File: config.mk
export PLATFORM = asap7
export DESIGN_NAME = if_id_skid_reg
export DESIGN_NICKNAME = d
export VERILOG_FILES = /design/src/rtl/if_id_skid_reg.sv
export SDC_FILE = /design/constraint.sdc
export NUM_CORES = 1
export LEC_CHECK = 0
export BUFFER_PORTS_ARGS = -buffer_cell BUFx2_ASAP7_75t_R
export CORE_AREA = 2 2 22.4 22.6
export CORNER = TC
export DETAILED_ROUTE_END_ITERATION = 16
export DIE_AREA = 0 0 24.4 24.6
export HOLD_SLACK_MARGIN = 6.0
export MAX_ROUTING_LAYER = M5
export PLACE_DENSITY = 0.53
export SLEW_MARGIN = 5
export SYNTH_ARGS = -nofsm -noshare
export SYNTH_HDL_FRONTEND = slang
export SYNTH_SLANG_ARGS = --single-unit
File: constraint.sdc
# times in ps, capacitances in fF
create_clock -name clk -period 1023 [get_ports clk]
set_input_delay 153.45 -clock clk [delete_from_list [all_inputs] [get_ports clk]]
set_output_delay 153.45 -clock clk [all_outputs]
set_load 1 [all_outputs]
File: src/rtl/if_id_skid_reg.sv
// IF/ID pipeline register with valid/ready handshake and a 2-entry skid buffer.
// Optional perf counters (stall_cnt, flush_cnt) are built when IF_ID_PERF_EN is defined.
module if_id_skid_reg #(
  parameter int INSTR_W = 32,
  parameter int PC_W = 32,
  parameter logic [INSTR_W-1:0] NOP_INSTR = '0,
  parameter int CNT_W = 16
) (
  input  logic               clk,
  input  logic               reset,
  input  logic               flush,
  input  logic               in_valid,
  output logic               in_ready,
  input  logic [INSTR_W-1:0] in_instr,
  input  logic [PC_W-1:0]    in_pc_plus4,
  output logic               out_valid,
  input  logic               out_ready,
  output logic [INSTR_W-1:0] out_instr,
  output logic [PC_W-1:0]    out_pc_plus4
`ifdef IF_ID_PERF_EN
  ,
  output logic [CNT_W-1:0]   stall_cnt,
  output logic [CNT_W-1:0]   flush_cnt
`endif
);

  typedef enum logic [1:0] {
    S_EMPTY = 2'd0,
    S_ONE   = 2'd1,
    S_FULL  = 2'd2
  } state_t;

  state_t state_q, state_d;

  logic [INSTR_W-1:0] main_instr, skid_instr;
  logic [PC_W-1:0]    main_pc, skid_pc;

  logic acc, drn;
  logic ld_main, ld_skid, shift;

  // Handshake flags come from the registered state only.
  assign in_ready  = (state_q != S_FULL);
  assign out_valid = (state_q != S_EMPTY);

  assign out_instr    = out_valid ? main_instr : NOP_INSTR;
  assign out_pc_plus4 = out_valid ? main_pc : '0;

  always_comb begin
    state_d = state_q;
    ld_main = 1'b0;
    ld_skid = 1'b0;
    shift   = 1'b0;
    acc     = in_valid & in_ready;
    drn     = out_valid & out_ready;
    if (flush) begin
      state_d = S_EMPTY;
    end else begin
      unique case (state_q)
        S_EMPTY: begin
          if (acc) begin
            state_d = S_ONE;
            ld_main = 1'b1;
          end
        end
        S_ONE: begin
          if (acc && !drn) begin
            state_d = S_FULL;
            ld_skid = 1'b1;
          end else if (acc) begin
            ld_main = 1'b1;
          end else if (drn) begin
            state_d = S_EMPTY;
          end
        end
        S_FULL: begin
          if (drn) begin
            state_d = S_ONE;
            shift   = 1'b1;
          end
        end
        default: state_d = S_EMPTY;
      endcase
    end
  end

  always_ff @(posedge clk or posedge reset) begin
    if (reset) begin
      state_q <= S_EMPTY;
    end else begin
      state_q <= state_d;
    end
  end

  always_ff @(posedge clk or posedge reset) begin
    if (reset) begin
      main_instr <= NOP_INSTR;
      main_pc    <= '0;
      skid_instr <= NOP_INSTR;
      skid_pc    <= '0;
    end else begin
      if (ld_main) begin
        main_instr <= in_instr;
        main_pc    <= in_pc_plus4;
      end else if (shift) begin
        main_instr <= skid_instr;
        main_pc    <= skid_pc;
      end
      if (ld_skid) begin
        skid_instr <= in_instr;
        skid_pc    <= in_pc_plus4;
      end
    end
  end

`ifdef IF_ID_PERF_EN
  // Saturating counters, cleared only by reset.
  always_ff @(posedge clk or posedge reset) begin
    if (reset) begin
      stall_cnt <= '0;
      flush_cnt <= '0;
    end else begin
      if (out_valid && !out_ready && (stall_cnt != '1))
        stall_cnt <= stall_cnt + CNT_W'(1);
      if (flush && (flush_cnt != '1))
        flush_cnt <= flush_cnt + CNT_W'(1);
    end
  end
`else
  logic [CNT_W-1:0] unused_cnt_w;
  assign unused_cnt_w = '0;
`endif

endmodule
==> results.yml, run 1 <==
critical_path:
  crit_chain: "BUFx3 > AND2x2 > BUFx3 > NOR2x1 > BUFx2"
  reg2reg_to: "main_instr[11]"
  worstPathRequired_ps: 870
  setup.worst_path.class: "reg2out"
  cpMostUsedCell: "BUFx3"
  critPathArrivalTime_ps: 493
  worstRegToRegCells: 6
  timing.rr.start: "state_q[0]"
  startpoint_type: "flop"
  cpMaxStageDelayCell: "AND2x2"
  critical_path_peak_fanout: 70
  max_stage_delay_ps: 110
  rrSetupSlack_ps: 567
  worstSetupEndpointType: "primary output"
finish:
  fillers: 1899
  layout-drive-gt1-share_pct: 27.5
  synthToLayoutAreaGrowth_pct: 18.6
  final_cells: 1056
  antenna_cells: 0
  finalInstanceArea_um2: 121
  nets: 962
routing:
  dr.pass1.iters: 4
  wl_m3_um: 1150
  avgViaCountPerCell: 6.81
  via_count: 7190
  wl_per_cell_um: 2.43
  wl_m2_um: 1060
  ant_nets: 0
  wl_um: 2570
  drt_iter0_markers: 176
  top_layer: "M5"
  wl_m4_um: 264
  drc: 0
clocking:
  clk_latency_ps: 85
  clkSinkCount: 130
  clockBufferDepth: 2
  cts-resized-gates: 0
  path_clk_slew_ps: 14
  cts_hold_buf: 0
  cts_buffers: 17
  cts-htree-levels: 4
  cts_tree: "built"
  postCtsSetupBuffers: 0
  ctsRootBufferMaster: "BUFx4"
timing:
  rsz0062_at_grt: "false"
  finalClockSkew_ps: 4.43
  relSlewSlack_pct: 21.0
  fin_setup_tns_ps: 0
  max_freq_mhz: 1550
  period_share_pct: 63.2
  period_minus_slack_ps: 647
  setup_ws_ps: 376
  whs_ps: 69.2
  tightest_slew_ps: 253
  finalHoldViolCount: 0
  finalSetupViolCount: 0
  drv_slew: 0
yosys:
  ys_seq_elements: 130
  synth_cell_types: 21
  ys_seq_area_share_pct: 48.2
  yosysWarnings: 1
  post_synth_inst_count: 670
  avgSynthCellArea_um2: 0.153
  synth_area_um2: 102
global_routing:
  grt-ovfl-total: 0
  grt_usage_pct: 6.80
  grt_max_degree: 129
  grt_pass1_wl_um: 3920
  grt_pass1_vias: 6708
worst_hold_path:
  min_to: "skid_pc[0]"
  holdPathStages: 2
  hp-start: "skid_pc[0]"
  hold_path_class: "reg2reg"
power:
  p_per_area_nw_per_um2: 3870
  peakVddDrop_mv: 1.03
  p_leak_nw: 82.0
place:
  pre_cts_slack_ps: 443
  dpl.hpwl_um: 1560
  placed_area_um2: 116
  finalWeightedCongestion: 0.548
  place_inst: 1023
  numPortBuffers: 134
die:
  die_y_um: 24.6
  pin_count: 135
  rows: 75
  start_util_pct: 24.9
  die_w_um: 24.4
  core_um2: 411
  die_area_um2: 600
run:
  cap_viol_max_count: 0
outcome:
  status: "completed"
-- through the flow --
stage	utilization (%)	total power, W
after floorplan	-	0.000295
after global placement	28.2	0.000316
after detailed placement	28.2	0.000316
after CTS	29.4	0.000473
after global routing	29.5	0.000487
final	29.5	0.000469
-- cell usage in the layout, fill, tap and decap left out, drive strengths merged --
| master | instances |
|---|---|
| INV | 13 |
| AND4 | 1 |
| DFFASRHQN | 130 |
| OAI21 | 65 |
| AND3 | 1 |
| OR2 | 1 |
| AO21 | 65 |
| OR4 | 1 |
| AND5 | 64 |
| OA21 | 66 |
| AND2 | 1 |
| OR3 | 2 |
| NOR2 | 65 |
| NAND2 | 131 |
| TIEHI | 130 |
| BUF | 170 |
-- layout make-up --
type                    count  area, um2  area share (%)
well taps                 150       4.37            3.61
inverters                   6      0.335           0.276
tie cells                 130       5.69            4.69
repair buffers            145       11.3            9.28
clock buffers              25       4.55            3.75
clock inverters             7      0.539           0.445
flip-flops and latches    130       49.3            40.6
multi-input cells         463       45.3            37.3
-- sequential cells by signal, summed over array words and instances, names as in the netlist --
register,flops
main_instr,32
main_pc,32
skid_instr,32
skid_pc,32
state_q,2
-- critical path: cells and delay by family, from the launching register on --
kind          cells  cell delay (ps)
buf+inv           3              201
flops             1               54
simple gates      2              136
-- report_power, final --
part	internal (W)	switching [W]	total, W
logic	0.0000570	0.0000530	0.000110
clock network	0.0000924	0.0000633	0.000156
registers	0.000180	0.0000236	0.000203
-- synthesized netlist by cell type --
cell type | count | share of area [%]
DFFASRHQNx1 | 130 | 48
NAND2x1 | 131 | 11
BUFx6f | 3 | 0.43
BUFx12f | 7 | 1.8
OR2x2 | 1 | 0.086
BUFx4f | 10 | 1.1
BUFx3 | 23 | 2.0
OR4x1 | 1 | 0.10
AND2x2 | 1 | 0.086
OR3x1 | 1 | 0.086
AND5x1 | 64 | 7.3
INVx1 | 6 | 0.26
OR3x2 | 1 | 0.10
OA21x2 | 66 | 6.6
AND3x1 | 1 | 0.086
AO21x1 | 65 | 5.6
OAI21x1 | 65 | 7.4
AND4x1 | 1 | 0.10
BUFx2 | 27 | 1.9
TIEHIx1 | 1 | 0.043
NOR2x1 | 65 | 5.6
-- cell families (layout without fill, tap and decap cells) --
| kind of cell | count (synthesis) | count (layout) | synth area share, % |
|---|---|---|---|
| buffers and inverters | 76 | 183 | 7.51 |
| other | 1 | 130 | 0.0428 |
| AO/OA/AOI/OAI | 196 | 196 | 19.6 |
| AND/OR/NAND/NOR | 267 | 267 | 24.7 |
| flip-flops | 130 | 130 | 48.2 |
-- metal layers --
| metal | vias up | global-route usage, % |
|---|---|---|
| M1 | 2655 | - |
| M2 | 4094 | 12.0 |
| M3 | 354 | 9.41 |
| M4 | 87 | 2.66 |
| M5 | 0 | 1.80 |
| M6 | 0 | - |
| M7 | - | - |
-- worst max path at each step --
stage / start / to / cells after the start
finish: state_q[0] / out_pc_plus4[31] / 5
global route: state_q[0] / out_pc_plus4[31] / 5
CTS: state_q[0] / out_pc_plus4[31] / 5
detailed placement: out_ready / main_instr[5] / 7
global placement: out_ready / main_instr[18] / 7
floorplan: reset / main_instr[0] / 1
No activity file was read; power rests on OpenSTA's default activity.
==> run 2: changes to the inputs <==
--- a/config.mk
+++ b/config.mk
@@ -5,11 +5,12 @@
 export SDC_FILE = /design/constraint.sdc
 export NUM_CORES = 1
 export LEC_CHECK = 0
+export ABC_AREA = 1
 export BUFFER_PORTS_ARGS = -buffer_cell BUFx2_ASAP7_75t_R
-export CORE_AREA = 2 2 22.4 22.6
+export CORE_AREA = 2 2 22.9 23.1
 export CORNER = TC
 export DETAILED_ROUTE_END_ITERATION = 16
-export DIE_AREA = 0 0 24.4 24.6
+export DIE_AREA = 0 0 24.9 25.1
 export HOLD_SLACK_MARGIN = 6.0
 export MAX_ROUTING_LAYER = M5
 export PLACE_DENSITY = 0.53
==> constraint.sdc (replaced) <==
# times in ps, capacitances in fF
create_clock -name clk -period 660 [get_ports clk]
set_input_delay 99 -clock clk [delete_from_list [all_inputs] [get_ports clk]]
set_output_delay 99 -clock clk [all_outputs]
set_load 1 [all_outputs]
==> run 2 against run 1 <==
Against the previous run: setup slack got worse by 220 ps; register-to-register slack got worse by 300 ps; cell area rose by 5.7%.
==> results.yml, run 2 <==
finish:
  nets: 1102
  layout-drive-gt1-share_pct: 23.3
  antenna_cells: 0
  final_common_cell: "NOR2x1"
  mostFrequentLayoutCells: "NOR2x1, BUFx2, DFFASRHQNx1, TIEHIx1"
  final_core_util_pct: 29.6
  synthToLayoutAreaGrowth_pct: 18.8
place:
  pre_cts_slack_ps: 238
  finalWeightedCongestion: 0.549
  numPortBuffers: 134
  dpl.hpwl_um: 1590
timing:
  finalSetupViolCount: 0
  fin_setup_tns_ps: 0
  relSlewSlack_pct: 18.9
  drv_slew: 0
  period_minus_slack_ps: 508
  setup_ws_ps: 152
  period_share_pct: 77.0
  whs_ps: 29.4
  tightest_slew_ps: 260
  max_freq_mhz: 1970
  finalClockSkew_ps: 4.94
  finalHoldViolCount: 0
  rsz0062_at_grt: "false"
routing:
  wl_per_cell_um: 2.06
  ant_nets: 0
  via_count: 7164
  dr.pass1.iters: 4
  wl_um: 2460
  drt_iter0_markers: 168
  avgViaCountPerCell: 5.98
  drc: 0
die:
  die_y_um: 25.1
  die_area_um2: 625
  rows: 77
  die_w_um: 24.9
  pin_count: 135
  start_util_pct: 24.9
  core_um2: 433
critical_path:
  rrSetupSlack_ps: 267
  critical_path_peak_fanout: 47
  critPathArrivalTime_ps: 409
  startpoint_type: "flop"
  setup.worst_path.class: "reg2out"
  worstPathRequired_ps: 561
  worstSetupEndpointType: "primary output"
yosys:
  avgSynthCellArea_um2: 0.136
  post_synth_inst_count: 796
  synth_cell_types: 21
  synth_common_cells: "NOR2x1, DFFASRHQNx1, INVx1"
  synth_area_um2: 108
  ys_seq_area_share_pct: 45.7
  ys_seq_elements: 130
  synth_top_cell_by_area: "DFFASRHQNx1"
  async_reset_ff_share_pct: 100
  yosysWarnings: 1
  synth.most_common_cell: "NOR2x1"
  synth_area_leaders: "DFFASRHQNx1, NOR2x1, AOI21x1, AND2x2, AO21x1"
  synth_top_area_share_pct: 45.7
  ys.flop_type: "DFFASRHQNx1"
power:
  switchingPower_w: 0.000362
  peakVddDrop_mv: 2.03
  p_seq_share_pct: 40.8
  pwr-share-clk_pct: 22.8
  power.share.switching_pct: 33.8
  p_int_w: 0.000707
  p_per_area_nw_per_um2: 8330
  p_leak_nw: 82.6
  combPwrFrac_pct: 36.4
outcome:
  status: "completed"
global_routing:
  grt_usage_pct: 6.38
  grt_pass1_vias: 6884
  grt_pass1_wl_um: 3840
  grt-ovfl-total: 0
  grt_max_degree: 83
clocking:
  clk_latency_ps: 87
  clkSinkCount: 130
  ctsRootBufferMaster: "BUFx4"
  cts_buffers: 17
  cts_hold_buf: 0
  path_clk_slew_ps: 16
  clockBufferDepth: 2
  cts-htree-levels: 4
  postCtsSetupBuffers: 0
  cts-resized-gates: 0
  cts_tree: "built"
run:
  cap_viol_max_count: 0
worst_hold_path:
  hold_path_class: "in2async"
==> run 2: cell types whose count changed in the layout (fill, tap and decap cells not counted), moves of 4 or more <==
cell,delta
AND2x2,+63
AND5x1,-64
AOI21x1,+68
BUFx3,-4
INVx1,+65
NAND2x1,-123
NOR2x1,+199
OA21x2,-66
OAI21x1,-63
OR3x1,+63
==> run 2: critical path: stages, from the launching register on <==
cell and delay, ps:
DFFASRHQNx1 83, NAND2x1 45, INVx3 71, BUFx3 71, NOR2x1 17, BUFx2 22
==> run 2: area by class of cell <==
class / instances / area [um2]
sequential: 130 / 49.3
multi-input combinational: 539 / 49.5
clock inverter: 2 / 0.160
timing repair buffer: 143 / 10.9
fill: 2040 / 305
tap: 154 / 4.49
tie: 130 / 5.69
inverter: 72 / 3.25
clock buffer: 28 / 4.97
==> run 2: routing by layer <==
layer	vias up	share of wire (%)	global-route usage, %	wire length [um]
M5	0	4.6	1.99	113
M7	-	0	-	0
M3	283	44	8.53	1070
M1	2816	-	-	-
M4	92	8.7	2.44	215
M2	3973	43	11.3	1060
M6	0	0	-	0
==> run 2: path summary, 6_finish.rpt <==
| path | from | cells past startpoint | to |
|---|---|---|---|
| setup / recovery | state_q[1] | 5 | out_pc_plus4[21] |
| setup reg to reg | state_q[0] | 6 | main_instr[11] |
| min in group clk | in_pc_plus4[19] | 2 | skid_pc[19] |
| hold reg to reg | skid_instr[15] | 2 | main_instr[15] |
| hold / removal | reset | 2 | main_instr[13] |
| max in group asynchronous | reset | 3 | main_pc[20] |
==> run 2: cells by family after synthesis <==
kind of cell | Yosys count | synth area share (%)
DFF | 130 | 45.7
and+or+nand+nor | 404 | 32.9
other | 1 | 0.0405
buffers and inverters | 126 | 8.43
AOI/OAI and AO/OA | 135 | 12.9
==> run 2: stage by stage <==
step / total power, W / std cells / instance area [um2]
after floorplan: 0.000741 / 925 / 114
after global placement: 0.000834 / 1168 / 123
after detailed placement: 0.000835 / 1168 / 123
after CTS: 0.00108 / 1198 / 128
after global routing: 0.00112 / 1198 / 128
final: 0.00107 / 1198 / 128
==> run 2: power groups by stage <==
stage	Sequential (W)	Combinational, W	Clock (W)
detailed placement	0.000441	0.000394	0
finish	0.000436	0.000389	0.000244
global route	0.000442	0.000419	0.000259
floorplan	0.000435	0.000306	0
CTS	0.000436	0.000397	0.000250
global placement	0.000441	0.000394	0
==> run 3: changes to the inputs <==
--- a/config.mk
+++ b/config.mk
@@ -5,15 +5,15 @@
 export SDC_FILE = /design/constraint.sdc
 export NUM_CORES = 1
 export LEC_CHECK = 0
-export ABC_AREA = 1
+export ABC_AREA = 0
 export BUFFER_PORTS_ARGS = -buffer_cell BUFx2_ASAP7_75t_R
-export CORE_AREA = 2 2 22.9 23.1
+export CORE_AREA = 2 2 22.4 22.6
 export CORNER = TC
 export DETAILED_ROUTE_END_ITERATION = 16
-export DIE_AREA = 0 0 24.9 25.1
+export DIE_AREA = 0 0 24.4 24.6
 export HOLD_SLACK_MARGIN = 6.0
 export MAX_ROUTING_LAYER = M5
-export PLACE_DENSITY = 0.53
+export PLACE_DENSITY = 0.55
 export SLEW_MARGIN = 5
 export SYNTH_ARGS = -nofsm -noshare
 export SYNTH_HDL_FRONTEND = slang
==> constraint.sdc (replaced) <==
# times in ps, capacitances in fF
create_clock -name clk -period 440 [get_ports clk]
set_input_delay 66 -clock clk [delete_from_list [all_inputs] [get_ports clk]]
set_output_delay 66 -clock clk [all_outputs]
set_load 1 [all_outputs]
==> run 3 against run 2 <==
Against the previous run: combinational power down 31%; die area shrank 4.0%; cell area shrank 0.90%; via count grew 5.2%; power rose by 3.5%; core utilization is 1.3 points higher; critical path depth decreased by 1; setup slack worse by 95 ps; global-route usage is 0.59 points higher; sequential power is 8.5% higher; first-iteration DRC count decreased by 15%; count of clock-buffer cells in the layout down 7.
==> results.yml, run 3 (synthesis gave the netlist of run 1 again) <==
critical_path:
  critical_path_peak_fanout: 18
  startpoint_type: "flop"
  critPathArrivalTime_ps: 317
  worstSetupEndpointType: "primary output"
  setup.worst_path.class: "reg2out"
  worstPathRequired_ps: 374
run:
  cap_viol_max_count: 0
die:
  die_area_um2: 600
  die_y_um: 24.6
  start_util_pct: 24.9
  core_um2: 411
  die_w_um: 24.4
  rows: 75
  pin_count: 135
place:
  dpl.hpwl_um: 1750
  placed_area_um2: 117
  finalWeightedCongestion: 0.566
  place_inst: 1032
  numPortBuffers: 134
routing:
  dr.pass1.iters: 3
  via_count: 7537
  wl_m3_um: 1240
  wl_um: 2670
  wl_m2_um: 1090
  drc: 0
  wl_m4_um: 248
  ant_nets: 0
  drt_iter0_markers: 143
  wl_per_cell_um: 2.36
  avgViaCountPerCell: 6.68
timing:
  finalHoldViolCount: 0
  finalSetupViolCount: 0
  relSlewSlack_pct: 30.4
  period_minus_slack_ps: 383
  fin_setup_tns_ps: 0
  tightest_slew_ps: 223
  drv_slew: 0
  rsz0062_at_grt: "false"
  max_freq_mhz: 2610
  finalClockSkew_ps: 5.18
  period_share_pct: 87.0
clocking:
  postCtsSetupBuffers: 0
  clockBufferDepth: 2
  cts_buffers: 17
  clk_latency_ps: 87
  cts_tree: "built"
  clkSinkCount: 130
  ctsRootBufferMaster: "BUFx4"
  path_clk_slew_ps: 16
  cts-htree-levels: 4
finish:
  final_cells: 1129
  final_common_cell: "BUFx2"
  final_core_util_pct: 30.9
  nets: 1036
  antenna_cells: 0
  layout-drive-gt1-share_pct: 32.9
  fillers: 1931
  mostFrequentLayoutCells: "BUFx2, NAND2x1, DFFASRHQNx1, TIEHIx1, OA21x2"
  finalInstanceArea_um2: 127
  synthToLayoutAreaGrowth_pct: 24.2
global_routing:
  grt_max_degree: 78
  grt_usage_pct: 6.97
  grt_pass1_wl_um: 4050
  grt-ovfl-total: 0
  grt_pass1_vias: 6979
power:
  p_leak_nw: 87.8
  p_per_area_nw_per_um2: 8710
  peakVddDrop_mv: 2.11
  power_w: 0.00111
outcome:
  status: "completed"
worst_hold_path:
  hold_path_class: "in2async"
run 3: report_power, final:
part           total [W]  switching (W)  internal (W)  leakage (nW)
logic           0.000269       0.000127      0.000142          56.9
clock network   0.000364       0.000156      0.000207          7.28
registers       0.000473      0.0000561      0.000417          23.7
total            0.00111       0.000339      0.000767          87.8
run 3: worst paths after layout:
kind	from	end	slack, ps	depth (start not counted)
max	state_q[1]	out_instr[11]	57	4
min	reset	main_instr[24]	6	2
max reg2reg	state_q[0]	main_instr[29]	90	6
min reg2reg	skid_pc[2]	skid_pc[2]	69	2
max in group asynchronous	reset	main_pc[3]	293	3
min in group clk	flush	state_q[0]	14	3
run 3: final cells by class:
cell class	count	area (um2)	area share, %
Sequential cell	130	49.3	38.8
Tie cell	130	5.69	4.48
Timing Repair Buffer	219	17.0	13.4
Multi-Input combinational cell	463	45.3	35.7
Clock buffer	21	4.18	3.29
Clock inverter	10	0.875	0.688
Inverter	6	0.335	0.264
Tap cell	150	4.37	3.44
run 3: routing by layer:
| metal | global-route usage (%) | part of all wire (%) | vias up |
|---|---|---|---|
| M7 | - | 0 | - |
| M6 | - | 0 | 0 |
| M5 | 1.60 | 3.4 | 0 |
| M4 | 2.50 | 9.3 | 79 |
| M3 | 10.0 | 46 | 389 |
| M2 | 12.2 | 41 | 4267 |
| M1 | - | - | 2802 |
run 3: timing repair:
| item | in CTS | in global routing |
|---|---|---|
| setup endpoints to repair | 0 | 2 |
| endpoints found under the hold margin | 130 | 0 |
| hold buffers | 66 | 0 |
| resized for setup | 0 | 1 |
run 3: per-stage QoR:
| stage | setup WS [ps] | hold slack [ps] |
|---|---|---|
| global route | 37.8 | 6.35 |
| detailed placement | 103 | 69.5 |
| floorplan | 23.8 | 62.9 |
| CTS | 12.0 | 8.85 |
| finish | 57.3 | 5.59 |
| global placement | 104 | 68.9 |
run 3: critical path: stages, from the launching register on:
cell         delay [ps]
DFFASRHQNx1          82
AND2x4               45
BUFx3                52
NOR2x1               21
BUFx2                24
